The PDK used here is ASAP7 with modified .lib files: the timing, capacitance and power values were changed, while the .lef, .gds and wire RC files are unchanged. All results below are for the modified .lib, and differ from what the original PDK gives.

[src/rtl/dpram_ctrl_pkg.sv]
// Shared widths, request struct and port-select enum for the dual-port RAM front-end.
package dpram_ctrl_pkg;
  localparam int ADDR_W = 8;
  localparam int DATA_W = 16;

  typedef enum logic {PORT_A = 1'b0, PORT_B = 1'b1} port_sel_e;

  typedef struct packed {
    logic              we;
    logic [ADDR_W-1:0] addr;
    logic [DATA_W-1:0] wdata;
  } req_t;
endpackage

[src/rtl/dpram_port_ctrl_if.sv]
// Client request/response ports plus RAM pins; slave = controller side, master = clients + RAM.
interface dpram_port_ctrl_if;
  import dpram_ctrl_pkg::*;

  logic              req_a_valid, req_a_ready, req_a_we;
  logic [ADDR_W-1:0] req_a_addr;
  logic [DATA_W-1:0] req_a_wdata;
  logic              rsp_a_valid;
  logic [DATA_W-1:0] rsp_a_rdata;
  logic              req_b_valid, req_b_ready, req_b_we;
  logic [ADDR_W-1:0] req_b_addr;
  logic [DATA_W-1:0] req_b_wdata;
  logic              rsp_b_valid;
  logic [DATA_W-1:0] rsp_b_rdata;
  logic [ADDR_W-1:0] ram_addr_a, ram_addr_b;
  logic              ram_we_a, ram_we_b;
  logic [DATA_W-1:0] ram_data_a, ram_data_b;
  logic [DATA_W-1:0] ram_dataout_a, ram_dataout_b;

  modport slave (
    input  req_a_valid, req_a_we, req_a_addr, req_a_wdata,
    input  req_b_valid, req_b_we, req_b_addr, req_b_wdata,
    output req_a_ready, rsp_a_valid, rsp_a_rdata,
    output req_b_ready, rsp_b_valid, rsp_b_rdata,
    output ram_addr_a, ram_addr_b, ram_we_a, ram_we_b, ram_data_a, ram_data_b,
    input  ram_dataout_a, ram_dataout_b
  );

  modport master (
    output req_a_valid, req_a_we, req_a_addr, req_a_wdata,
    output req_b_valid, req_b_we, req_b_addr, req_b_wdata,
    input  req_a_ready, rsp_a_valid, rsp_a_rdata,
    input  req_b_ready, rsp_b_valid, rsp_b_rdata,
    input  ram_addr_a, ram_addr_b, ram_we_a, ram_we_b, ram_data_a, ram_data_b,
    output ram_dataout_a, ram_dataout_b
  );
endinterface

[src/rtl/dpram_conflict_arb.sv]
// Same-address hazard detection, ready generation and the priority pointer.
// DPRAM_RR_ARB_EN selects round-robin; otherwise port A always wins.
module dpram_conflict_arb
  import dpram_ctrl_pkg::*;
(
  input  logic       clk,
  input  logic       rst,
  input  logic [1:0] valid,
  input  req_t       req_a,
  input  req_t       req_b,
  output logic [1:0] ready
);
  port_sel_e pri_q, pri_d;
  logic      conflict;

  // Two reads of one address are harmless; only a write makes it a hazard.
  assign conflict = valid[0] & valid[1] & (req_a.addr == req_b.addr) & (req_a.we | req_b.we);

  always_comb begin
    ready = 2'b11;
    if (conflict) ready = (pri_q == PORT_A) ? 2'b01 : 2'b10;
    if (rst)      ready = 2'b00;
  end

  always_comb begin
    pri_d = pri_q;
`ifdef DPRAM_RR_ARB_EN
    if (conflict) pri_d = (pri_q == PORT_A) ? PORT_B : PORT_A;
`else
    pri_d = PORT_A;
`endif
  end

  always_ff @(posedge clk or posedge rst) begin
    if (rst) pri_q <= PORT_A;
    else     pri_q <= pri_d;
  end
endmodule

[src/rtl/dpram_port_ctrl.sv]
// Dual-port RAM request front-end: arbitration, registered RAM pin drive, read tracking.
// Optional DPRAM_RR_ARB_EN enables round-robin conflict arbitration.
module dpram_port_ctrl
  import dpram_ctrl_pkg::*;
(
  input  logic              clk,
  input  logic              rst,
  dpram_port_ctrl_if.slave  bus
);
  req_t                   req_p [2];
  logic [1:0]             vld, rdy, fire;
  logic [1:0][ADDR_W-1:0] ram_addr_q, ram_addr_d;
  logic [1:0]             ram_we_q, ram_we_d;
  logic [1:0][DATA_W-1:0] ram_data_q, ram_data_d;
  logic [1:0]             rd_iss_q, rd_iss_d;
  logic [1:0]             rsp_vld_q, rsp_vld_d;

  assign req_p[0] = {bus.req_a_we, bus.req_a_addr, bus.req_a_wdata};
  assign req_p[1] = {bus.req_b_we, bus.req_b_addr, bus.req_b_wdata};
  assign vld      = {bus.req_b_valid, bus.req_a_valid};
  assign fire     = vld & rdy;

  dpram_conflict_arb u_arb (
    .clk   (clk),
    .rst   (rst),
    .valid (vld),
    .req_a (req_p[0]),
    .req_b (req_p[1]),
    .ready (rdy)
  );

  always_comb begin
    ram_addr_d = ram_addr_q;
    ram_we_d   = '0;
    ram_data_d = '0;
    rd_iss_d   = '0;
    for (int p = 0; p < 2; p++) begin
      if (fire[p]) begin
        ram_addr_d[p] = req_p[p].addr;
        ram_we_d[p]   = req_p[p].we;
        ram_data_d[p] = req_p[p].wdata;
        rd_iss_d[p]   = ~req_p[p].we;
      end
    end
    rsp_vld_d = rd_iss_q;
  end

  always_ff @(posedge clk or posedge rst) begin
    if (rst) begin
      ram_addr_q <= '0;
      ram_we_q   <= '0;
      ram_data_q <= '0;
      rd_iss_q   <= '0;
      rsp_vld_q  <= '0;
    end else begin
      ram_addr_q <= ram_addr_d;
      ram_we_q   <= ram_we_d;
      ram_data_q <= ram_data_d;
      rd_iss_q   <= rd_iss_d;
      rsp_vld_q  <= rsp_vld_d;
    end
  end

  assign bus.req_a_ready = rdy[0];
  assign bus.req_b_ready = rdy[1];
  assign bus.ram_addr_a  = ram_addr_q[0];
  assign bus.ram_addr_b  = ram_addr_q[1];
  assign bus.ram_we_a    = ram_we_q[0];
  assign bus.ram_we_b    = ram_we_q[1];
  assign bus.ram_data_a  = ram_data_q[0];
  assign bus.ram_data_b  = ram_data_q[1];
  // RAM output register is the data stage; only the valid is ours.
  assign bus.rsp_a_valid = rsp_vld_q[0];
  assign bus.rsp_b_valid = rsp_vld_q[1];
  assign bus.rsp_a_rdata = rsp_vld_q[0] ? bus.ram_dataout_a : '0;
  assign bus.rsp_b_rdata = rsp_vld_q[1] ? bus.ram_dataout_b : '0;
endmodule

[src/flat_wrapper.sv]
// flat-port wrapper written by rule: the top's interface ports become plain ports
module dpram_port_ctrl_flat import dpram_ctrl_pkg::*;
  (clk, rst, bus_req_a_valid, bus_req_a_we, bus_req_a_addr, bus_req_a_wdata, bus_req_b_valid, bus_req_b_we, bus_req_b_addr, bus_req_b_wdata, bus_req_a_ready, bus_rsp_a_valid, bus_rsp_a_rdata, bus_req_b_ready, bus_rsp_b_valid, bus_rsp_b_rdata, bus_ram_addr_a, bus_ram_addr_b, bus_ram_we_a, bus_ram_we_b, bus_ram_data_a, bus_ram_data_b, bus_ram_dataout_a, bus_ram_dataout_b);
  dpram_port_ctrl_if bus_i ();
  input  logic clk;
  input  logic rst;
  input wire logic [$bits(bus_i.req_a_valid)-1:0] bus_req_a_valid;
  input wire logic [$bits(bus_i.req_a_we)-1:0] bus_req_a_we;
  input wire logic [$bits(bus_i.req_a_addr)-1:0] bus_req_a_addr;
  input wire logic [$bits(bus_i.req_a_wdata)-1:0] bus_req_a_wdata;
  input wire logic [$bits(bus_i.req_b_valid)-1:0] bus_req_b_valid;
  input wire logic [$bits(bus_i.req_b_we)-1:0] bus_req_b_we;
  input wire logic [$bits(bus_i.req_b_addr)-1:0] bus_req_b_addr;
  input wire logic [$bits(bus_i.req_b_wdata)-1:0] bus_req_b_wdata;
  output wire logic [$bits(bus_i.req_a_ready)-1:0] bus_req_a_ready;
  output wire logic [$bits(bus_i.rsp_a_valid)-1:0] bus_rsp_a_valid;
  output wire logic [$bits(bus_i.rsp_a_rdata)-1:0] bus_rsp_a_rdata;
  output wire logic [$bits(bus_i.req_b_ready)-1:0] bus_req_b_ready;
  output wire logic [$bits(bus_i.rsp_b_valid)-1:0] bus_rsp_b_valid;
  output wire logic [$bits(bus_i.rsp_b_rdata)-1:0] bus_rsp_b_rdata;
  output wire logic [$bits(bus_i.ram_addr_a)-1:0] bus_ram_addr_a;
  output wire logic [$bits(bus_i.ram_addr_b)-1:0] bus_ram_addr_b;
  output wire logic [$bits(bus_i.ram_we_a)-1:0] bus_ram_we_a;
  output wire logic [$bits(bus_i.ram_we_b)-1:0] bus_ram_we_b;
  output wire logic [$bits(bus_i.ram_data_a)-1:0] bus_ram_data_a;
  output wire logic [$bits(bus_i.ram_data_b)-1:0] bus_ram_data_b;
  input wire logic [$bits(bus_i.ram_dataout_a)-1:0] bus_ram_dataout_a;
  input wire logic [$bits(bus_i.ram_dataout_b)-1:0] bus_ram_dataout_b;
  assign bus_i.req_a_valid = bus_req_a_valid;
  assign bus_i.req_a_we = bus_req_a_we;
  assign bus_i.req_a_addr = bus_req_a_addr;
  assign bus_i.req_a_wdata = bus_req_a_wdata;
  assign bus_i.req_b_valid = bus_req_b_valid;
  assign bus_i.req_b_we = bus_req_b_we;
  assign bus_i.req_b_addr = bus_req_b_addr;
  assign bus_i.req_b_wdata = bus_req_b_wdata;
  assign bus_req_a_ready = bus_i.req_a_ready;
  assign bus_rsp_a_valid = bus_i.rsp_a_valid;
  assign bus_rsp_a_rdata = bus_i.rsp_a_rdata;
  assign bus_req_b_ready = bus_i.req_b_ready;
  assign bus_rsp_b_valid = bus_i.rsp_b_valid;
  assign bus_rsp_b_rdata = bus_i.rsp_b_rdata;
  assign bus_ram_addr_a = bus_i.ram_addr_a;
  assign bus_ram_addr_b = bus_i.ram_addr_b;
  assign bus_ram_we_a = bus_i.ram_we_a;
  assign bus_ram_we_b = bus_i.ram_we_b;
  assign bus_ram_data_a = bus_i.ram_data_a;
  assign bus_ram_data_b = bus_i.ram_data_b;
  assign bus_i.ram_dataout_a = bus_ram_dataout_a;
  assign bus_i.ram_dataout_b = bus_ram_dataout_b;
  dpram_port_ctrl u_core (.clk(clk), .rst(rst), .bus(bus_i));
endmodule
[config.mk]
export PLATFORM = asap7
export DESIGN_NAME = dpram_port_ctrl_flat
export DESIGN_NICKNAME = d
export VERILOG_FILES = /design/src/rtl/dpram_ctrl_pkg.sv /design/src/rtl/dpram_port_ctrl_if.sv /design/src/rtl/dpram_conflict_arb.sv /design/src/rtl/dpram_port_ctrl.sv /design/src/flat_wrapper.sv
export SDC_FILE = /design/constraint.sdc
export NUM_CORES = 1
export LEC_CHECK = 0
export ABC_AREA = 1
export BC_NLDM_LIB_FILES = /design/modified/asap7sc7p5t_AO_RVT_FF_nldm_211120.lib /design/modified/asap7sc7p5t_INVBUF_RVT_FF_nldm_220122.lib /design/modified/asap7sc7p5t_OA_RVT_FF_nldm_211120.lib /design/modified/asap7sc7p5t_SIMPLE_RVT_FF_nldm_211120.lib /design/modified/asap7sc7p5t_SEQ_RVT_FF_nldm_220123.lib
export BUFFER_PORTS_ARGS = -buffer_cell BUFx2_ASAP7_75t_R
export CORE_ASPECT_RATIO = 0.6
export CORE_MARGIN = 1
export CORE_UTILIZATION = 45
export CORNER = BC
export CTS_CLUSTER_SIZE = 24
export DETAILED_ROUTE_END_ITERATION = 6
export PLACE_DENSITY_LB_ADDON = 0.12
export SLEW_MARGIN = 20
export SYNTH_ARGS = -nofsm -noshare
export SYNTH_HDL_FRONTEND = slang
export SYNTH_SLANG_ARGS = --single-unit
export TNS_END_PERCENT = 5
[constraint.sdc]
# times in ps, capacitances in fF
create_clock -name clk -period 170 [get_ports clk]
set_input_delay 0 -clock clk [delete_from_list [all_inputs] [get_ports clk]]
set_output_delay 0 -clock clk [all_outputs]
set_load 10 [all_outputs]
[asap7_excerpts/config.mk]
# From asap7/config.mk (excerpt)
# A value set with ?= is a default, which the design's own settings replace.
export DONT_USE_CELLS          = *x1p*_ASAP7* *xp*_ASAP7*
export DONT_USE_CELLS          += SDF* ICG*
export IO_PLACER_H             ?= M4
export IO_PLACER_V             ?= M5
export PLACE_DENSITY ?= 0.60
export MIN_ROUTING_LAYER       ?= M2
export MIN_CLK_ROUTING_LAYER   ?= M4
export MAX_ROUTING_LAYER       ?= M7
[asap7_excerpts/tech.lef]
# From asap7/lef/asap7_tech_1x_201209.lef (excerpt)
LAYER M1
  TYPE ROUTING ;
  DIRECTION VERTICAL ;
  PITCH 0.036 ;
  WIDTH 0.018 ;
END M1
LAYER M2
  TYPE ROUTING ;
  DIRECTION HORIZONTAL ;
  WIDTH 0.018 ;
  PITCH 0.045 0.036 ;
END M2
LAYER M3
  TYPE ROUTING ;
  DIRECTION VERTICAL ;
  PITCH 0.036 ;
  WIDTH 0.018 ;
END M3
LAYER M4
  TYPE ROUTING ;
  DIRECTION HORIZONTAL ;
  PITCH 0.048 ;
  WIDTH 0.024 ;
END M4
LAYER M5
  TYPE ROUTING ;
  DIRECTION VERTICAL ;
  PITCH 0.048 ;
  WIDTH 0.024 ;
END M5
LAYER M6
  TYPE ROUTING ;
  DIRECTION HORIZONTAL ;
  PITCH 0.064 ;
  WIDTH 0.032 ;
END M6
LAYER M7
  TYPE ROUTING ;
  DIRECTION VERTICAL ;
  PITCH 0.064 ;
  WIDTH 0.032 ;
  TYPE ROUTING ;
  DIRECTION VERTICAL ;
END M7
# From asap7/lef/asap7sc7p5t_28_R_1x_220121a.lef (excerpt)
SITE asap7sc7p5t
  CLASS CORE ;
  SIZE 0.054 BY 0.270 ;
END asap7sc7p5t
[asap7_excerpts/setRC.tcl]
# From asap7/setRC.tcl (excerpt)
# Resistance in kohm and capacitance in fF, per um of wire. Final timing uses extracted values instead.
set_layer_rc -layer M2 -resistance 4.62311E-02 -capacitance 1.84542E-01
set_layer_rc -layer M3 -resistance 3.63251E-02 -capacitance 1.53955E-01
set_layer_rc -layer M4 -resistance 2.03083E-02 -capacitance 1.89434E-01
set_layer_rc -layer M5 -resistance 1.93005E-02 -capacitance 1.71593E-01
set_layer_rc -layer M6 -resistance 1.18619E-02 -capacitance 1.76146E-01
set_layer_rc -layer M7 -resistance 1.25311E-02 -capacitance 1.47030E-01
set_wire_rc -signal -resistance 3.23151E-02 -capacitance 1.73323E-01
set_wire_rc -clock -resistance 5.13971E-02 -capacitance 1.44549E-01
[asap7_excerpts/modified/cells.lib]
/* Modified .lib (not the original ASAP7 values) */
/* Excerpt of the modified library that the flow read. Cells: for some kinds of gate, the type with
   the most total area after synthesis of run 1. Some cells of the worst setup path after synthesis
   of run 1 are included. Some of that path's arcs have their delay table, with only the index
   points near the path's slews and loads. Further tables are examples, with their first few index
   points only. Units and nominal conditions, the same in each file, are given once. Everything else
   is left out. */
/* /design/modified/asap7sc7p5t_AO_RVT_FF_nldm_211120.lib (modified) */
library (asap7sc7p5t_AO_RVT_FF_nldm_211120) {
  delay_model : table_lookup;
  capacitive_load_unit (1,ff);
  leakage_power_unit : "1pW";
  time_unit : "1ps";
  voltage_unit : "1V";
  nom_voltage : 0.77;
  lu_table_template (delay_template_7x7_x1) {
    variable_1 : input_net_transition;
    variable_2 : total_output_net_capacitance;
  }
  cell (AO21x1_ASAP7_75t_R) {
    area : 0.08748;
    leakage_power () {
      value : 121.382;
    }
    pin (Y) {
      direction : output;
      function : "(A1 * A2) + (B)";
      timing () {
        related_pin : "A1";
        timing_sense : positive_unate;
        timing_type : combinational;
        cell_rise (delay_template_7x7_x1) {
          index_1 ("5, 10");
          index_2 ("0.72, 1.44");
          values ( \
            "10.8288, 12.8265", \
            "11.5999, 13.6008" \
          );
        }
      }
    }
    pin (A1) {
      direction : input;
      capacitance : 0.73781;
    }
    pin (A2) {
      direction : input;
      capacitance : 0.754666;
    }
    pin (B) {
      direction : input;
      capacitance : 0.755011;
    }
  }
}
/* /design/modified/asap7sc7p5t_INVBUF_RVT_FF_nldm_220122.lib (modified) */
library (asap7sc7p5t_INVBUF_RVT_FF_nldm_211120) {
  lu_table_template (delay_template_7x7_x1) {
    variable_1 : input_net_transition;
    variable_2 : total_output_net_capacitance;
  }
  power_lut_template (power_template_7x7_x1) {
    variable_1 : input_transition_time;
    variable_2 : total_output_net_capacitance;
  }
  cell (BUFx2_ASAP7_75t_R) {
    area : 0.0729;
    leakage_power () {
      value : 177.436;
    }
    pin (Y) {
      direction : output;
      function : "A";
      timing () {
        related_pin : "A";
        timing_sense : positive_unate;
        timing_type : combinational;
        cell_rise (delay_template_7x7_x1) {
          index_1 ("10, 20, 40");
          index_2 ("46.08, 92.16");
          values ( \
            "60.0886, 109.263", \
            "62.2868, 111.464", \
            "65.4241, 114.6" \
          );
        }
      }
    }
    pin (A) {
      direction : input;
      capacitance : 0.623205;
    }
  }
  cell (INVx1_ASAP7_75t_R) {
    area : 0.04374;
    leakage_power () {
      value : 71.1033;
    }
    pin (Y) {
      direction : output;
      function : "!A";
      internal_power () {
        related_pin : "A";
        rise_power (power_template_7x7_x1) {
          index_1 ("5, 10");
          index_2 ("0.72, 1.44, 2.88");
          values ( \
            "0.0983518, 0.101293, 0.103707", \
            "0.0946959, 0.0964662, 0.0982579" \
          );
        }
      }
    }
    pin (A) {
      direction : input;
      capacitance : 0.820459;
    }
  }
  cell (INVx2_ASAP7_75t_R) {
    area : 0.05832;
    pin (Y) {
      direction : output;
      function : "!A";
      timing () {
        related_pin : "A";
        timing_sense : negative_unate;
        timing_type : combinational;
        cell_rise (delay_template_7x7_x1) {
          index_1 ("5, 10");
          index_2 ("2.88, 5.76, 11.52");
          values ( \
            "6.49336, 10.1684, 17.3668", \
            "8.10281, 11.7139, 18.9657" \
          );
        }
      }
    }
    pin (A) {
      direction : input;
      capacitance : 1.58454;
    }
  }
}
/* /design/modified/asap7sc7p5t_OA_RVT_FF_nldm_211120.lib (modified) */
library (asap7sc7p5t_OA_RVT_FF_nldm_211120) {
  lu_table_template (delay_template_7x7_x1) {
    variable_1 : input_net_transition;
    variable_2 : total_output_net_capacitance;
  }
  cell (OAI21x1_ASAP7_75t_R) {
    area : 0.11664;
    leakage_power () {
      value : 115.384;
    }
    pin (Y) {
      direction : output;
      function : "(!A1 * !A2) + (!B)";
      timing () {
        related_pin : "A1";
        timing_sense : negative_unate;
        timing_type : combinational;
        cell_rise (delay_template_7x7_x1) {
          index_1 ("5, 10, 20");
          index_2 ("0.72, 1.44");
          values ( \
            "5.18439, 6.48723", \
            "6.20807, 7.49047", \
            "7.91649, 9.50266" \
          );
        }
      }
    }
    pin (A1) {
      direction : input;
      capacitance : 1.36313;
    }
    pin (A2) {
      direction : input;
      capacitance : 1.18681;
    }
    pin (B) {
      direction : input;
      capacitance : 1.51678;
    }
  }
}
/* /design/modified/asap7sc7p5t_SIMPLE_RVT_FF_nldm_211120.lib (modified) */
library (asap7sc7p5t_SIMPLE_RVT_FF_nldm_250407) {
  lu_table_template (delay_template_7x7) {
    variable_1 : input_net_transition;
    variable_2 : total_output_net_capacitance;
  }
  power_lut_template (power_template_7x7) {
    variable_1 : input_transition_time;
    variable_2 : total_output_net_capacitance;
  }
  cell (AND2x2_ASAP7_75t_R) {
    area : 0.08748;
    cell_leakage_power : 112.409;
    leakage_power () {
      value : 112.409;
    }
    pin (Y) {
      direction : output;
      function : "(A * B)";
    }
    pin (A) {
      direction : input;
      capacitance : 0.689943;
    }
    pin (B) {
      direction : input;
      capacitance : 0.703953;
    }
  }
  cell (AND3x1_ASAP7_75t_R) {
    area : 0.08748;
    pin (Y) {
      direction : output;
      function : "(A * B * C)";
      timing () {
        related_pin : "A";
        timing_sense : positive_unate;
        timing_type : combinational;
        cell_rise (delay_template_7x7) {
          index_1 ("80, 160, 320");
          index_2 ("0.72, 1.44");
          values ( \
            "24.442, 26.7548", \
            "30.3307, 32.7863", \
            "38.5814, 41.3463" \
          );
        }
      }
    }
    pin (A) {
      direction : input;
      capacitance : 0.797053;
    }
    pin (B) {
      direction : input;
      capacitance : 0.747185;
    }
    pin (C) {
      direction : input;
      capacitance : 0.787409;
    }
  }
  cell (NAND2x1_ASAP7_75t_R) {
    area : 0.08748;
    cell_leakage_power : 149.697;
    leakage_power () {
      value : 149.697;
    }
    pin (Y) {
      direction : output;
      function : "(!A) + (!B)";
      timing () {
        related_pin : "A";
        timing_sense : negative_unate;
        timing_type : combinational;
        cell_rise (delay_template_7x7) {
          index_1 ("5, 10");
          index_2 ("0.72, 1.44, 2.88");
          values ( \
            "5.04071, 6.34218, 8.87204", \
            "6.10609, 7.41533, 9.96242" \
          );
        }
      }
    }
    pin (A) {
      direction : input;
      capacitance : 1.21925;
    }
    pin (B) {
      direction : input;
      capacitance : 1.22102;
    }
  }
  cell (NOR3x1_ASAP7_75t_R) {
    area : 0.16038;
    cell_leakage_power : 105.701;
    leakage_power () {
      value : 105.701;
    }
    pin (Y) {
      direction : output;
      function : "(!A * !B * !C)";
      timing () {
        related_pin : "A";
        timing_sense : negative_unate;
        timing_type : combinational;
        cell_rise (delay_template_7x7) {
          index_1 ("5, 10, 20");
          index_2 ("0.72, 1.44, 2.88");
          values ( \
            "3.99495, 5.22409, 7.58706", \
            "4.80632, 6.05193, 8.42154", \
            "5.8314, 7.4711, 10.1885" \
          );
        }
      }
      internal_power () {
        related_pin : "C";
        rise_power (power_template_7x7) {
          index_1 ("5, 10, 20");
          index_2 ("0.72, 1.44, 2.88");
          values ( \
            "0.915617, 0.91854, 0.919915", \
            "0.908662, 0.912197, 0.915869", \
            "0.903334, 0.905926, 0.908813" \
          );
        }
      }
    }
    pin (A) {
      direction : input;
      capacitance : 1.263;
    }
    pin (B) {
      direction : input;
      capacitance : 1.22891;
    }
    pin (C) {
      direction : input;
      capacitance : 1.19434;
    }
  }
  cell (TIEHIx1_ASAP7_75t_R) {
    area : 0.04374;
    cell_leakage_power : 1.31457;
    leakage_power () {
      value : 1.31457;
    }
    pin (H) {
      direction : output;
      function : "1";
    }
  }
  cell (XOR2x2_ASAP7_75t_R) {
    area : 0.16038;
    cell_leakage_power : 299.668;
    leakage_power () {
      value : 299.668;
    }
    pin (Y) {
      direction : output;
      function : "(A * !B) + (!A * B)";
      timing () {
        related_pin : "A";
        timing_sense : non_unate;
        timing_type : combinational;
        cell_rise (delay_template_7x7) {
          index_1 ("5, 10, 20");
          index_2 ("1.44, 2.88, 5.76");
          values ( \
            "19.7156, 21.9221, 25.6782", \
            "20.9679, 23.178, 26.9333", \
            "23.1459, 25.3578, 29.1156" \
          );
        }
      }
    }
    pin (A) {
      direction : input;
      capacitance : 0.886285;
    }
    pin (B) {
      direction : input;
      capacitance : 0.962749;
    }
  }
}
/* /design/modified/asap7sc7p5t_SEQ_RVT_FF_nldm_220123.lib (modified) */
library (asap7sc7p5t_SEQ_RVT_FF_nldm_220123) {
  lu_table_template (delay_template_7x7) {
    variable_1 : input_net_transition;
    variable_2 : total_output_net_capacitance;
  }
  power_lut_template (passive_power_template_7x1) {
    variable_1 : input_transition_time;
  }
  cell (DFFASRHQNx1_ASAP7_75t_R) {
    area : 0.37908;
    leakage_power () {
      value : 228.805;
    }
    pin (QN) {
      direction : output;
      function : "IQN";
      timing () {
        related_pin : "CLK";
        timing_sense : non_unate;
        timing_type : rising_edge;
        cell_rise (delay_template_7x7) {
          index_1 ("5, 10, 20");
          index_2 ("0.72, 1.44");
          values ( \
            "20.6886, 22.6664", \
            "21.537, 23.5206", \
            "23.0534, 25.0372" \
          );
        }
      }
    }
    pin (CLK) {
      direction : input;
      capacitance : 0.568562;
      internal_power () {
        when : "(!D * !RESETN * !SETN * !QN)";
        rise_power (passive_power_template_7x1) {
          index_1 ("5, 10");
          values ( \
            "0.230805, 0.227465" \
          );
        }
      }
    }
    pin (D) {
      direction : input;
      capacitance : 0.704475;
    }
    pin (RESETN) {
      direction : input;
      capacitance : 0.907287;
    }
    pin (SETN) {
      direction : input;
      capacitance : 1.31584;
    }
    ff (IQN,IQNN) {
      clear : "!SETN";
      clocked_on : "CLK";
      next_state : "!D";
      preset : "!RESETN";
    }
  }
}
The following results are with the modified .lib, not the original.
======== Word-level counts from Yosys, hierarchy flattened ========
Index checks and enable logic that the tools add are counted.
cells by class
  eq/ne operators ......................... 1
  shift operators ......................... 0
  reduce and logical (&&, ||, !) cells .... 0
  div/mod/pow operators ................... 0
  multiplexer cells ....................... 10
  bitwise operators ....................... 7
  $add $sub $neg .......................... 0
  magnitude comparators ................... 0
  $mul .................................... 0
operator list
  operator     number
  $mux 16      4
  $eq 8x8->1   1
  $mux 1       4
  $mux 2       2
  $and 1x1->1  3
  $and 2x2->2  1
  $not 1->1    2
  $or 1x1->1   1
storage, ports and cells
  memory bits (writable) .................. 0
  logic and storage cells ................. 25
  latch bits .............................. 0
  ROM bits ................................ 0
  flip-flop bits (word level) ............. 54
  memories ................................ 0
  output and inout bits ................... 86
  input bits .............................. 86

======== Logic depth before layout (Yosys ltp) ========
Gate-level depths: netlist of run 1.
  word-level depth ........................ 7
  gate-level depth with buffers ........... 10
  gate-level depth less buffers ........... 9

======== Cells and area by module ========
Synthesis of run 1 repeated with hierarchy kept, for this count alone.
second synthesis, totals
  cell total of the unflattened synthesis .. 263
  area total of the unflattened synthesis .. 39.920 um2
modules (own cells, without submodules)
  module              instances  cells each  area an instance (um2)
  dpram_port_ctrl     1          242         37.325
  dpram_conflict_arb  1          21          2.595

======== Worst setup path after synthesis of run 1 ========
OpenSTA, ideal clock, no wires.
  kind .................................... input to register
  start ................................... input rst
  end ..................................... register u_core.ram_data_q, in the netlist u_core.bus.ram_data_a[10]
  required time ........................... 161.6 ps
  stages on the path ...................... 3
  data arrival time ....................... 127.3 ps
  setup slack ............................. 34.3 ps
  cell sequence ........................... INVx2 -> BUFx2 -> AND3x1
RTL lines
  what                    RTL line               text
  start: declaration      flat_wrapper.sv:6      input logic rst;
  end signal: assignment  dpram_port_ctrl.sv:58  ram_data_q <= ram_data_d;
  end: declaration        dpram_port_ctrl.sv:14  logic [1:0][DATA_W-1:0] ram_data_q, ram_data_d;

======== Final worst setup path of run 1 ========
  start ................................... register u_core.rsp_vld_q[0]
  end ..................................... output bus_rsp_a_rdata[12]
on the way
  word-level cells in the longest chain between the ends .. 1
ends and longest elaborated chain
  what                      RTL line               text
  start: declaration        dpram_port_ctrl.sv:16  logic [1:0] rsp_vld_q, rsp_vld_d;
  start signal: assignment  dpram_port_ctrl.sv:60  rsp_vld_q <= rsp_vld_d;
  $mux 16                   dpram_port_ctrl.sv:75  assign bus.rsp_a_rdata = rsp_vld_q[0] ? bus.ram_dataout_a : '0;
  end: declaration          flat_wrapper.sv:17     output wire logic [$bits(bus_i.rsp_a_rdata)-1:0] bus_rsp_a_rdata;
No other way between the ends.

======== The excerpt's cells in the synthesized netlist of run 1 ========
instances and area
  cell type        number  area of all instances (um2)
  DFFASRHQNx1      54      20.470
  NOR3x1           28      4.491
  INVx1            74      3.237
  AND2x2           32      2.799
  AND3x1           25      2.187
  XOR2x2           6       0.962
  AO21x1           8       0.700
  NAND2x1          7       0.612
  BUFx2            8       0.583
  INVx2            2       0.117
  OAI21x1          1       0.117
  TIEHIx1          1       0.044
  other types (6)  33      3.805
  total            279     40.124

======== Worst setup path after synthesis of run 1, arc by arc ========
OpenSTA, ideal clock, no wires.
start of the path
  kind .................................... input to register
  arrival at the input port ............... 0.0 ps
arc by arc
  cell type  arc     transitions   slew at the input (ps)  load capacitance (fF)  arc delay (ps)  arrival at the output (ps)
  INVx2      A -> Y  fall -> rise  0.0                     8.76                   12.3            12.3
  BUFx2      A -> Y  rise -> rise  25.5                    66.16                  84.6            96.9
  AND3x1     A -> Y  rise -> rise  162.0                   0.70                   30.4            127.3
at the end point
  data arrival time ....................... 127.3 ps
  required time ........................... 161.6 ps
  setup slack ............................. 34.3 ps

The following results are with the modified .lib, not the original.
==> results summary, run 1 <==
The run finished with clean final reports. The maximum vdd drop came out at around 5500 µV. The design draws 0.995 mW. After legalization and detailed placement, the total HPWL measured around 790 µm.

The post-route setup TNS came out at 0 ps. The maximum achievable frequency is 7.11 GHz. The data arrival time of the critical path is 141 ps.

The startpoint of the tightest hold check path is bus_req_a_addr[7]. Of the available clock period, the critical path in the final layout requires 0.828. CTS built an H-tree with a depth of 2. The minimum clock period after layout came out at 141 ps.

STA classifies the critical path startpoint as a flip-flop. Setup repair after global routing left no endpoint under its margin. The number of fillers in the final layout is 434. In the post-synthesis netlist, the biggest area contributors are DFFASRHQNx1_ASAP7_75t_R (51%), NOR3x1_ASAP7_75t_R (11%), INVx1_ASAP7_75t_R (8.1%). Routability-driven placement finished with a final weighted congestion of 0.594. The horizontal die dimension came out at 14.2 µm. The fraction of power consumed by combinational cells came out at 0.485. The area of the die is approximately 130 µm². STA puts the critical path data required time at 170 ps. The total congestion overflow came out at 0. In this run the count of I/O pins placed on the die edge is roughly 170.

The global-route wire length before repair came out at 1650 µm. Entering global routing, the biggest net connects 27 pins. The number of cells upsized or downsized after cts came out at 0. The largest area contributor in the synthesized netlist is DFFASRHQNx1_ASAP7_75t_R. Row generation in the floorplan step produced 26 rows. The standard cell core area is between 80 and 90 µm². The total via count after detailed routing is 3,830. The wire length after detailed routing is between 1000 and 1500 µm. The share of total power dissipated in the clock network is 0.250. The share of synthesized flip-flops with an asynchronous set or reset came out at 1.00. The type of destination of the critical path is an output port. In the synthesized netlist, the cells that appear most often are INVx1_ASAP7_75t_R (74), DFFASRHQNx1_ASAP7_75t_R (54), AND2x2_ASAP7_75t_R (32), NOR3x1_ASAP7_75t_R (28), AND3x1_ASAP7_75t_R (25). The path class of the lowest-slack min-delay path is input pin to flip-flop. The endpoint of the worst hold-timing path is u_core.bus.ram_addr_a[7]$_DFFE_PP0P_. The tree built by TritonCTS fans out to 54 sinks.

Counting instances, the worst hold path has a depth of 4. Of the total power, the share spent switching nets is 0.473. The relative max-transition margin came out at 0.745. For this run, the number of Yosys warnings is 1.

The mean instance size in the synthesized netlist came out at about 0.14 µm². The max-capacitance violation count came out at 0. For this run, the post-layout net count is 747.

The post-route worst hold slack came out at 0.128 ps. The overall routing resource usage came out at 0.0971. The root buffer cell is BUFx4_ASAP7_75t_R.

The peak fanout along the critical path came out at 17. The internal power came out at around 0.52 mW. The number of global-route vias before repair came out at 3,554. The analysis attributes to net switching a power of 0.471 mW. The cell count of the worst reg-to-reg path came out at 4. TritonCTS built the clock tree. By startpoint and endpoint, the worst setup path is classified as flip-flop to output port.

The area growth from synthesis to layout is 70.0%. The flip-flop and latch area came out at between 20 and 25 µm². The number of violations reported at the end of detailed-routing iteration 0 is 113.

The die span in y came out at 9.31 µm. For this run, the detailed router's first-pass iteration total came to 3. Synthesis inferred 54 register bits.

The worst register-to-register path has a setup slack of approximately 110 ps. Tracing the worst setup path back leads to its startpoint at u_core.rsp_vld_q[0]$_DFF_PP0_. The setup-violating endpoint count in the final report came out at 0. The endpoint identified for the worst register-to-register timing path is u_core.bus.ram_addr_b[6]$_DFFE_PP0P_.

The area share of the largest cell type after synthesis came out at 0.510. The number of instances in the synthesized netlist came out at 279. The synthesized area is approximately 40 µm². Dividing the detail-routed via count by the number of cells gives around 5.4. For the pin with the worst max-slew slack, the measured transition is 81.7 ps. No sink is reached through more buffers than the 2 on the longest clock path. The share of synthesized area occupied by flip-flops and latches came out at 0.510. The most frequently used flop master after synthesis is DFFASRHQNx1_ASAP7_75t_R. The number of clock buffers added by TritonCTS is 5.

The source-to-sink clock delay at the later pin of the worst-skew pair is around 36 ps. The count of input and output buffers is 171. Among all cell types in the netlist, the one instantiated most often is INVx1_ASAP7_75t_R. The power density relative to cell area is 14,600 nW/µm². The number of nets with antenna violations after routing came out at 0. The number of failing hold endpoints at the final stage is 0. The average detailed-routed wire length per instance is about 1.6 µm.

The number of distinct library cells after synthesis is 18. The share of final-layout standard cells stronger than drive strength 1 came out at 0.589. The leakage component of the power is 60.7 nW. The number of inserted diodes came out at 0. The starting density of the core is 0.470. The startpoint of the worst-slack reg-to-reg timing path is u_core.bus.ram_addr_b[6]$_DFFE_PP0P_. Summing all multi-input logic gate instances after layout gives about 15 µm². The worst clock skew on the final layout is roughly 0.33 ps. The portion of total power attributed to sequential cells is 0.265. The clock-pin slew on the worst setup and hold paths came out at 20 ps. The post-route DRC violation count came out at 0. The number of pins exceeding their max-slew limit in the final report came out at 0.
-- layout make-up --
class	instances	share of cell area
Tap cell	52	0.0222
Sequential cell	54	0.300
Inverter	76	0.0492
Clock inverter	1	0.00107
Timing Repair Buffer	333	0.360
Multi-Input combinational cell	137	0.223
Tie cell	54	0.0346
Clock buffer	6	0.00919
-- cells by family (layout without fill, tap and decap cells) --
| family | Yosys count | count (layout) | synth area share |
|---|---|---|---|
| xor gates and xnor gates | 11 | 11 | 0.0440 |
| AOI/OAI and AO/OA | 9 | 9 | 0.0203 |
| buffers and inverters | 87 | 416 | 0.109 |
| and+or+nand+nor | 117 | 117 | 0.315 |
| DFF | 54 | 54 | 0.510 |
| other | 1 | 54 | 0.00109 |
-- cells in the final DEF (no fill, tap or decap) --
master,n
AND2x2_ASAP7_75t_R,32
AND3x1_ASAP7_75t_R,25
AO21x1_ASAP7_75t_R,8
BUFx2_ASAP7_75t_R,324
BUFx3_ASAP7_75t_R,6
BUFx4_ASAP7_75t_R,5
BUFx4f_ASAP7_75t_R,1
BUFx6f_ASAP7_75t_R,3
DFFASRHQNx1_ASAP7_75t_R,54
INVx1_ASAP7_75t_R,74
INVx2_ASAP7_75t_R,2
INVx3_ASAP7_75t_R,1
NAND2x1_ASAP7_75t_R,7
NAND2x2_ASAP7_75t_R,1
NOR2x1_ASAP7_75t_R,21
NOR2x2_ASAP7_75t_R,2
NOR3x1_ASAP7_75t_R,28
NOR3x2_ASAP7_75t_R,1
OAI21x1_ASAP7_75t_R,1
TIEHIx1_ASAP7_75t_R,54
XNOR2x2_ASAP7_75t_R,5
XOR2x2_ASAP7_75t_R,6
-- worst max-delay path, cell delays in order (launching register included) --
cell and delay, ps:
DFFASRHQNx1_ASAP7_75t_R 23, INVx1_ASAP7_75t_R 31, AND2x2_ASAP7_75t_R 26, BUFx2_ASAP7_75t_R 20
-- layer usage --
| layer | track usage | wire [µm] |
|---|---|---|
| M5 | 0.0406 | 71 |
| M2 | 0.211 | 369 |
| M6 | 0 | 0 |
| M4 | 0.0458 | 169 |
| M3 | 0.183 | 519 |
| M7 | 0 | 0 |
-- through the flow --
| stage | setup slack (ps) | instance area [µm²] | utilization | instances |
|---|---|---|---|---|
| final | 29.3 | 68.2 | 0.800 | 713 |
| after global routing | 25.0 | 68.2 | 0.800 | 713 |
| after CTS | 31.5 | 65.4 | 0.767 | 675 |
| after detailed placement | 50.4 | 56.4 | 0.661 | 553 |
| after global placement | 52.2 | 56.4 | 0.661 | 553 |
| after floorplan | 34.3 | 42.4 | - | 332 |
-- sequential cells by signal (all words and copies together), names as in the netlist --
name	flops
u_core.bus.ram_data_b	16
u_core.bus.ram_addr_b	8
u_core.rsp_vld_q	2
u_core.bus.ram_data_a	16
u_core.rd_iss_q	2
u_core.bus.ram_addr_a	8
u_core.ram_we_q	2
-- power by group through the flow --
stage               Clock, mW  Sequential, mW  Combinational, mW
CTS                     0.251           0.264              0.460
finish                  0.249           0.263              0.483
global route            0.262           0.265              0.498
detailed placement          0           0.270              0.398
floorplan                   0           0.269              0.283
global placement            0           0.269              0.396
-- worst max path at each step --
stage                                                to  slack, ps  cells past startpoint
floorplan           u_core.bus.ram_data_a[10]$_DFF_PP0_         34                      3
global placement    u_core.bus.ram_data_b[14]$_DFF_PP0_         52                      5
detailed placement   u_core.bus.ram_data_b[6]$_DFF_PP0_         50                      5
CTS                                  bus_rsp_b_rdata[9]         32                      3
global route                         bus_rsp_b_rdata[9]         25                      3
finish                              bus_rsp_a_rdata[12]         29                      3
-- repair_timing --
action	4_1_cts	5_1_grt
setup buffers	0	0
hold buffers	115	38
hold endpoints to repair	58	22
(Power assumes the default switching activity.)
==> run 2: changes to the inputs <==
--- a/config.mk
+++ b/config.mk
@@ -5,7 +5,7 @@
 export SDC_FILE = /design/constraint.sdc
 export NUM_CORES = 1
 export LEC_CHECK = 0
-export ABC_AREA = 1
+export ABC_AREA = 0
 export BC_NLDM_LIB_FILES = /design/modified/asap7sc7p5t_AO_RVT_FF_nldm_211120.lib /design/modified/asap7sc7p5t_INVBUF_RVT_FF_nldm_220122.lib /design/modified/asap7sc7p5t_OA_RVT_FF_nldm_211120.lib /design/modified/asap7sc7p5t_SIMPLE_RVT_FF_nldm_211120.lib /design/modified/asap7sc7p5t_SEQ_RVT_FF_nldm_220123.lib
 export BUFFER_PORTS_ARGS = -buffer_cell BUFx2_ASAP7_75t_R
 export CORE_ASPECT_RATIO = 0.6
==> constraint.sdc (replaced) <==
# times in ps, capacitances in fF
create_clock -name clk -period 132 [get_ports clk]
set_input_delay 0 -clock clk [delete_from_list [all_inputs] [get_ports clk]]
set_output_delay 0 -clock clk [all_outputs]
set_load 10 [all_outputs]
The following results are with the modified .lib, not the original.
==> run 2 against run 1 <==
Net effect: routed wire length down 8.0%; flip-flop and latch count unchanged; critical path depth unchanged; highest routed layer unchanged; global-route usage up 0.39 points; worst hold slack better by 0.60 ps; critical endpoint is now bus_rsp_a_rdata[11]; synthesized area down 9.7%; design area down 5.1%; setup slack worse by 19 ps; via count down 6.9%; utilization up 3.0 points; first-iteration DRC count down 48%.
==> results summary, run 2 <==
The total CTS buffers is 5. The global-route wire length before repair came out at 1540 µm. In this run the critical register-to-register path is launched from u_core.bus.ram_addr_a[5]$_DFFE_PP0P_.

The worst clock skew on the final layout came out at about 0.33 ps. Measured against its own limit, the worst slew margin works out to 0.807. The pin count of the biggest net entering global routing is 32. The worst register-to-register path ends at u_core.bus.ram_addr_a[5]$_DFFE_PP0P_. The design draws about 1.4 mW.

The portion of total power attributed to sequential cells is 0.257. The count of TritonRoute iterations in the first routing pass came out at 4. The internal power came out at around 0.78 mW.

The critical path is of the flip-flop to output port type. The flow ran to the end, and the final reports show no timing, DRC or antenna violations. The type of destination of the critical path is an output port. The share of total power dissipated in combinational logic is 0.428.

The detail-routed via count per cell came out at approximately 5.3. For hold timing, the worst endpoint is u_core.ram_we_q[0]$_DFF_PP0_. The synthesis warning total is 1.

The mean instance size in the synthesized netlist is 0.153 µm². The max-capacitance violation count is 0. The number of fillers in the final layout is roughly 370. After the flow finishes, the layout carries non-filler instances totaling 674. The synthesized area came out at 36.2 µm². DFFASRHQNx1_ASAP7_75t_R takes more of the synthesized area than any other cell. The area share of the largest cell type after synthesis came out at 0.565. The maximum vdd drop came out at approximately 10,000 µV. In the final layout, the share of cells above drive strength 1 is 0.665. The number of global-route vias before repair is 3,417. The maximum number of buffers from clock root to sink is 2. Of the total power, the clock network draws 0.314. The number of nets with antenna violations after routing is 0. The congestion estimate from routability-driven global placement came to 0.571. The total number of nets in the final design is just over 700. Dividing the final minimum period by the clock period gives 0.925.

The tightest min-delay check is of the input pin to flip-flop type. The top cell types in the final layout, fill and taps aside, are BUFx2_ASAP7_75t_R (326), DFFASRHQNx1_ASAP7_75t_R (54), TIEHIx1_ASAP7_75t_R (54). The setup-violating endpoint count in the final report came out at 0. 0 antenna diodes ended up in the layout.

The post-route worst hold slack is 0.726 ps. Of the total power, the share spent switching nets is 0.432. The TritonCTS clock tree is done. The leakage component of the power came out at 57.4 nW. The number of distinct library cells after synthesis is 19. The total setup buffers inserted after CTS came out at 0. After the first detailed-routing iteration, the DRC count stood at 59.

For the worst flop-to-flop path, the logic depth is 4. The number of failing hold endpoints at the final stage came to 0. The average detailed-routed wire length per instance is 1.54 µm.

For this run, the leading register cell type out of synthesis is DFFASRHQNx1_ASAP7_75t_R. The die covers 122 µm². The peak fanout along the critical path came out at 17. The overall routing resource usage came out at 0.101. Once placement completed, the tool counted placed cells totaling 511.

The number of pins exceeding their max-slew limit in the final report came to 0. The fraction of the core area covered by cells at the end of the flow is 0.830. The worst endpoint required time is 132 ps. The count of input and output buffers came out at 171.

STA classifies the critical path startpoint as a flip-flop. The power density relative to cell area came out at 21,200 nW/µm². For this run, design rule violations remaining after detail routing come to 0. For this configuration, the core starts out at a cell density of 0.464. The share of synthesized flip-flops with an asynchronous set or reset is 1.00.

The standard cell core area is 78.0 µm². Ranked by instance count, the synthesized netlist is headed by DFFASRHQNx1_ASAP7_75t_R (54), INVx1_ASAP7_75t_R (54), AND2x2_ASAP7_75t_R (49), AND3x1_ASAP7_75t_R (17), AOI21x1_ASAP7_75t_R (10). The area growth from synthesis to layout came out at 78.7%. At the pin with the least slew margin, the transition time is 61.8 ps. Setup repair after global routing left no endpoint under its margin. The startpoint identified for the worst hold timing path is bus_req_a_valid. The total via count after detailed routing is 3,566. The floorplan has 25 rows. The multi-input logic area came out at 12.1 µm².

The beginning of the critical path is u_core.rsp_vld_q[0]$_DFF_PP0_. The flip-flop and latch count after synthesis came out at 54. The library cell used most frequently in the layout, excluding fill and tap cells, is BUFx2_ASAP7_75t_R. The cell depth of the worst hold path came out at 3.

In the post-synthesis netlist, the biggest area contributors are DFFASRHQNx1_ASAP7_75t_R (56%), AND2x2_ASAP7_75t_R (12%), INVx1_ASAP7_75t_R (6.5%). The detailed-placement wirelength estimate came out at 699 µm. The data arrival time of the critical path came out at 122 ps. Adding up every negative setup slack in the final design gives 0 ps. The share of synthesized area occupied by flip-flops and latches is 0.565. 172 I/O pins were placed. In this run the clock root is driven by a BUFx4_ASAP7_75t_R. The worst setup slack for register-to-register paths came out at roughly 59 ps.

The source-to-sink clock delay at the later pin of the worst-skew pair came out at 35 ps. The maximum level of the CTS H-tree is 2. The horizontal die dimension came out at 13.6 µm.

The minimum clock period after layout is 122 ps. Wires add up to 1040 µm. The number of instances in the synthesized netlist came out at 237. Summed over all nets, the switching power comes to 0.593 mW. The flip-flop and latch area is 20.5 µm². Measured along the y axis, the die boundary spans 8.95 µm. The CTS sink count is 54. The clock-pin slew on the worst setup and hold paths came out at 20 ps. The total congestion overflow is 0. The maximum achievable frequency is 8.19 GHz.
[run 2: cell count changes after synthesis, sizes merged, moves of 8 or more]
cell	before	now
AND2	32	49
AND3	25	17
AOI21	0	10
AOI211	0	8
INV	76	55
NOR2	23	2
NOR3	29	0
OA21	0	8
[run 2: critical path, cell delays in order (launching register included)]
cell and delay (ps):
DFFASRHQNx1_ASAP7_75t_R 26, INVx2_ASAP7_75t_R 21, AND2x2_ASAP7_75t_R 16, BUFx2_ASAP7_75t_R 20
[run 2: power groups by stage]
| stage | Combinational [mW] | Clock [mW] | Sequential (mW) |
|---|---|---|---|
| floorplan | 0.333 | 0 | 0.359 |
| detailed placement | 0.474 | 0 | 0.361 |
| global placement | 0.471 | 0 | 0.361 |
| finish | 0.588 | 0.431 | 0.353 |
| global route | 0.606 | 0.451 | 0.355 |
| CTS | 0.541 | 0.434 | 0.353 |
[run 2: metrics by stage]
stage	setup slack, ps	instance area [µm²]
after CTS	10.4	61.2
final	9.90	64.7
after detailed placement	15.2	52.3
after floorplan	0.455	38.5
after global routing	4.53	64.7
after global placement	15.7	52.3
[run 2: final cells by class]
cell class,count,area share
clock buffers,7,0.0164
tie cells,54,0.0365
clock inverters,1,0.000901
well taps,50,0.0225
flip-flops and latches,54,0.316
multi-input cells,116,0.187
inverters,55,0.0378
repair buffers,337,0.383
[run 2: metal layers]
metal	up-vias	GRT usage	wire length, µm
M2	1761	0.194	317
M4	86	0.0569	159
M7	-	0	0
M5	0	0.0482	77
M6	0	0	0
M3	291	0.199	486
M1	1428	-	-
[run 2: repair_timing]
action | in CTS | in global routing
resized for setup | 2 | 0
hold buffers | 106 | 49
endpoints found under the setup margin | 32 | 0
endpoints found under the hold margin | 94 | 59
[run 2: how the worst max path moves through the flow]
stage | endpoint | slack (ps) | cells past startpoint
after floorplan | u_core.bus.ram_data_a[10]$_DFF_PP0_ | 0.5 | 3
after global placement | u_core.bus.ram_addr_b[5]$_DFFE_PP0P_ | 16 | 6
after detailed placement | u_core.bus.ram_addr_b[0]$_DFFE_PP0P_ | 15 | 6
after CTS | bus_rsp_b_rdata[9] | 10 | 3
after global routing | bus_rsp_b_rdata[4] | 5 | 3
final | bus_rsp_a_rdata[11] | 10 | 3
[run 2: kinds of logic after synthesis]
logic type / Yosys count / share of synthesized area
XOR/XNOR: 8 / 0.0354
AND/OR/NAND/NOR: 72 / 0.180
buffers and inverters: 66 / 0.100
flip-flops: 54 / 0.565
AO/OA/AOI/OAI: 36 / 0.118
other: 1 / 0.00121
==> run 3: changes to the inputs <==
--- a/config.mk
+++ b/config.mk
@@ -7,13 +7,13 @@
 export LEC_CHECK = 0
 export ABC_AREA = 0
 export BC_NLDM_LIB_FILES = /design/modified/asap7sc7p5t_AO_RVT_FF_nldm_211120.lib /design/modified/asap7sc7p5t_INVBUF_RVT_FF_nldm_220122.lib /design/modified/asap7sc7p5t_OA_RVT_FF_nldm_211120.lib /design/modified/asap7sc7p5t_SIMPLE_RVT_FF_nldm_211120.lib /design/modified/asap7sc7p5t_SEQ_RVT_FF_nldm_220123.lib
-export BUFFER_PORTS_ARGS = -buffer_cell BUFx2_ASAP7_75t_R
 export CORE_ASPECT_RATIO = 0.6
 export CORE_MARGIN = 1
 export CORE_UTILIZATION = 45
 export CORNER = BC
 export CTS_CLUSTER_SIZE = 24
 export DETAILED_ROUTE_END_ITERATION = 6
+export DONT_BUFFER_PORTS = 1
 export PLACE_DENSITY_LB_ADDON = 0.12
 export SLEW_MARGIN = 20
 export SYNTH_ARGS = -nofsm -noshare
The following results are with the modified .lib, not the original.
==> run 3 against run 2 <==
Net effect: the flow now finishes with violations (negative hold slack); clock power fell by 24%; count of clock-buffer cells in the layout did not move; critical path depth fell by 1; largest power group unchanged.
==> results summary, run 3 (synthesized netlist as in run 2, its figures left out) <==
Walking the worst path, the cells encountered are INVx2 -> AND2x2. The total congestion overflow came out at 0. After detailed routing, the average wire length per cell comes to 1.69 µm. Along the worst path, the maximum fanout reaches 17. The horizontal die dimension is between 10 and 15 µm. The final reports fail on negative hold slack. For the final routed database, the setup TNS stands at 0 ps. The maximum single-stage delay on the critical path is ~28 ps.

The area growth from synthesis to layout came out at 54.4%. The maximum number of buffers from clock root to sink is 2. The combined buffer and inverter count along the critical path came out at 1. The routed layout has 3,168 vias. TritonCTS built the clock tree. The category of cells accounting for the largest share of critical-path delay is simple AND/OR/NAND/NOR gates. The number of inserted diodes came out at 0.

Max-cap violations in this run came to 0. The leakage component of the power is approximately 45 nW. In the layout the commonest cells are BUFx2_ASAP7_75t_R (203), DFFASRHQNx1_ASAP7_75t_R (54), TIEHIx1_ASAP7_75t_R (54).

For this design, the slowest cell found on the critical path is AND2x2_ASAP7_75t_R. The worst setup path is launched from a flip-flop. The floorplan has 25 rows. The maximum achievable frequency came out at 8.83 GHz. On the final layout, the worst clock skew is 0.858 ps. Clock-pin slew was measured on the worst setup and hold paths at 19 ps. Entering global routing, the biggest net connects 53 pins. The share of the clock period used by the worst path is 0.858. The setup-violating endpoint count in the final report came out at 0. The CTS sink count is 54. The die span in y came out at 8.95 µm. The critical path class is flip-flop to output port.

The flow ran to the end, but the final reports show violations. In this run, the number of DRC markers left after iteration 0 of detailed routing was 106. The overall routing resource usage came out at 0.0840. The standard cell core area came out at slightly below 80 µm². STA classifies the critical path endpoint as an output port. Routability-driven placement finished with a final weighted congestion of 0.586. The source-to-sink clock delay at the later pin of the worst-skew pair is between 30 and 40 ps. The power density relative to cell area is between 20,000 and 25,000 nW/µm². The share of final-layout standard cells stronger than drive strength 1 is 0.588.

The maximum level of the CTS H-tree came out at 2. The detailed-placement wirelength estimate is 593 µm. The count of TritonRoute iterations in the first routing pass is 3. The number of primary I/O pins came out at between 150 and 200.

The worst endpoint required time is 132 ps. The post-route worst hold slack is -4.10 ps. Dividing the detail-routed via count by the number of cells gives between 5 and 6. In this run the tightest slew margin relative to its limit is 0.749. The root buffer cell is BUFx4_ASAP7_75t_R. Along the worst hold path, the cell count comes to 5. The total number of nets in the final design is 592. The critical path crosses 2 cells after its start point. The transition time at the pin with the least slew margin is 80.2 ps.

The data arrival time of the critical path came out at 113 ps. The number of global-route vias before repair came to 2,776. The number of pins exceeding their max-slew limit in the final report is 0.

The maximum vdd drop came out at 6200 µV. The number of nets with antenna violations after routing is 0. The count of buffers added on input and output ports is 0. The floorplan step defined a die boundary enclosing 122 µm². The most common cell after layout, fill and taps aside is BUFx2_ASAP7_75t_R. The number of failing hold endpoints at the final stage is 10. In this run, CTS created clock tree buffers numbering 5. The post-route DRC violation count is 0. The path class of the lowest-slack min-delay path is input pin to flip-flop. The global-route wire length before repair is ~1300 µm. Setup repair after global routing left no endpoint under its margin.

The starting density of the core came out at 0.464. The cell count of the worst reg-to-reg path came out at 4. The minimum clock period after layout came out at 113 ps. The routed design has 942 µm of wire.
[run 3: power breakdown]
part           internal [mW]  total, mW  switching [mW]
clock                  0.123      0.327           0.204
sequential             0.331      0.353          0.0227
combinational          0.185      0.515           0.329
total                  0.639       1.20           0.556
[run 3: final timing paths]
kind | from | endpoint | slack, ps
hold reg to reg | u_core.rd_iss_q[1]$_DFF_PP0_ | u_core.rsp_vld_q[1]$_DFF_PP0_ | 18
setup reg to reg | u_core.bus.ram_addr_a[5]$_DFFE_PP0P_ | u_core.bus.ram_addr_a[5]$_DFFE_PP0P_ | 61
hold / removal | bus_req_b_addr[0] | u_core.bus.ram_addr_b[0]$_DFFE_PP0P_ | -4
setup / recovery | u_core.rsp_vld_q[1]$_DFF_PP0_ | bus_rsp_b_rdata[12] | 19
max in group asynchronous | rst | u_core.bus.ram_data_a[7]$_DFF_PP0_ | 83
min in group asynchronous | rst | u_core.bus.ram_addr_a[2]$_DFFE_PP0P_ | -2
[run 3: final cells by class]
cell class | count | area, µm²
Inverter | 55 | 2.45
Fill cell | 404 | 22.1
Multi-Input combinational cell | 116 | 12.1
Timing Repair Buffer | 220 | 16.4
Tap cell | 50 | 1.46
Tie cell | 54 | 2.36
Clock buffer | 7 | 0.700
Clock inverter | 1 | 0.0583
Sequential cell | 54 | 20.5
[run 3: tightest hold or removal path: cells and delay by family]
family          cells  cell delay [ps]
buf+inv             3               29
compound gates      2               10
[run 3: per-stage QoR]
stage	util	cells	total power [mW]	instance area, µm²	worst slack, ps
floorplan	-	290	0.691	38.5	0.455
global placement	0.518	347	0.722	40.4	28.4
detailed placement	0.518	347	0.723	40.4	25.6
CTS	0.622	456	1.13	48.6	2.98
global route	0.717	557	1.24	55.9	14.6
finish	0.717	557	1.20	55.9	18.8
[run 3: timing repair]
item	in CTS	in global routing
resized for setup	0	2
setup endpoints to repair	0	31
hold endpoints to repair	101	100
hold buffers	101	101
setup buffers	0	0
[run 3: metal layers]
layer	GRT usage	vias up	wire, µm
M1	-	1194	-
M2	0.159	1601	287
M3	0.158	284	428
M4	0.0593	89	152
M5	0.0403	0	74
M6	0	0	0
M7	0	-	0
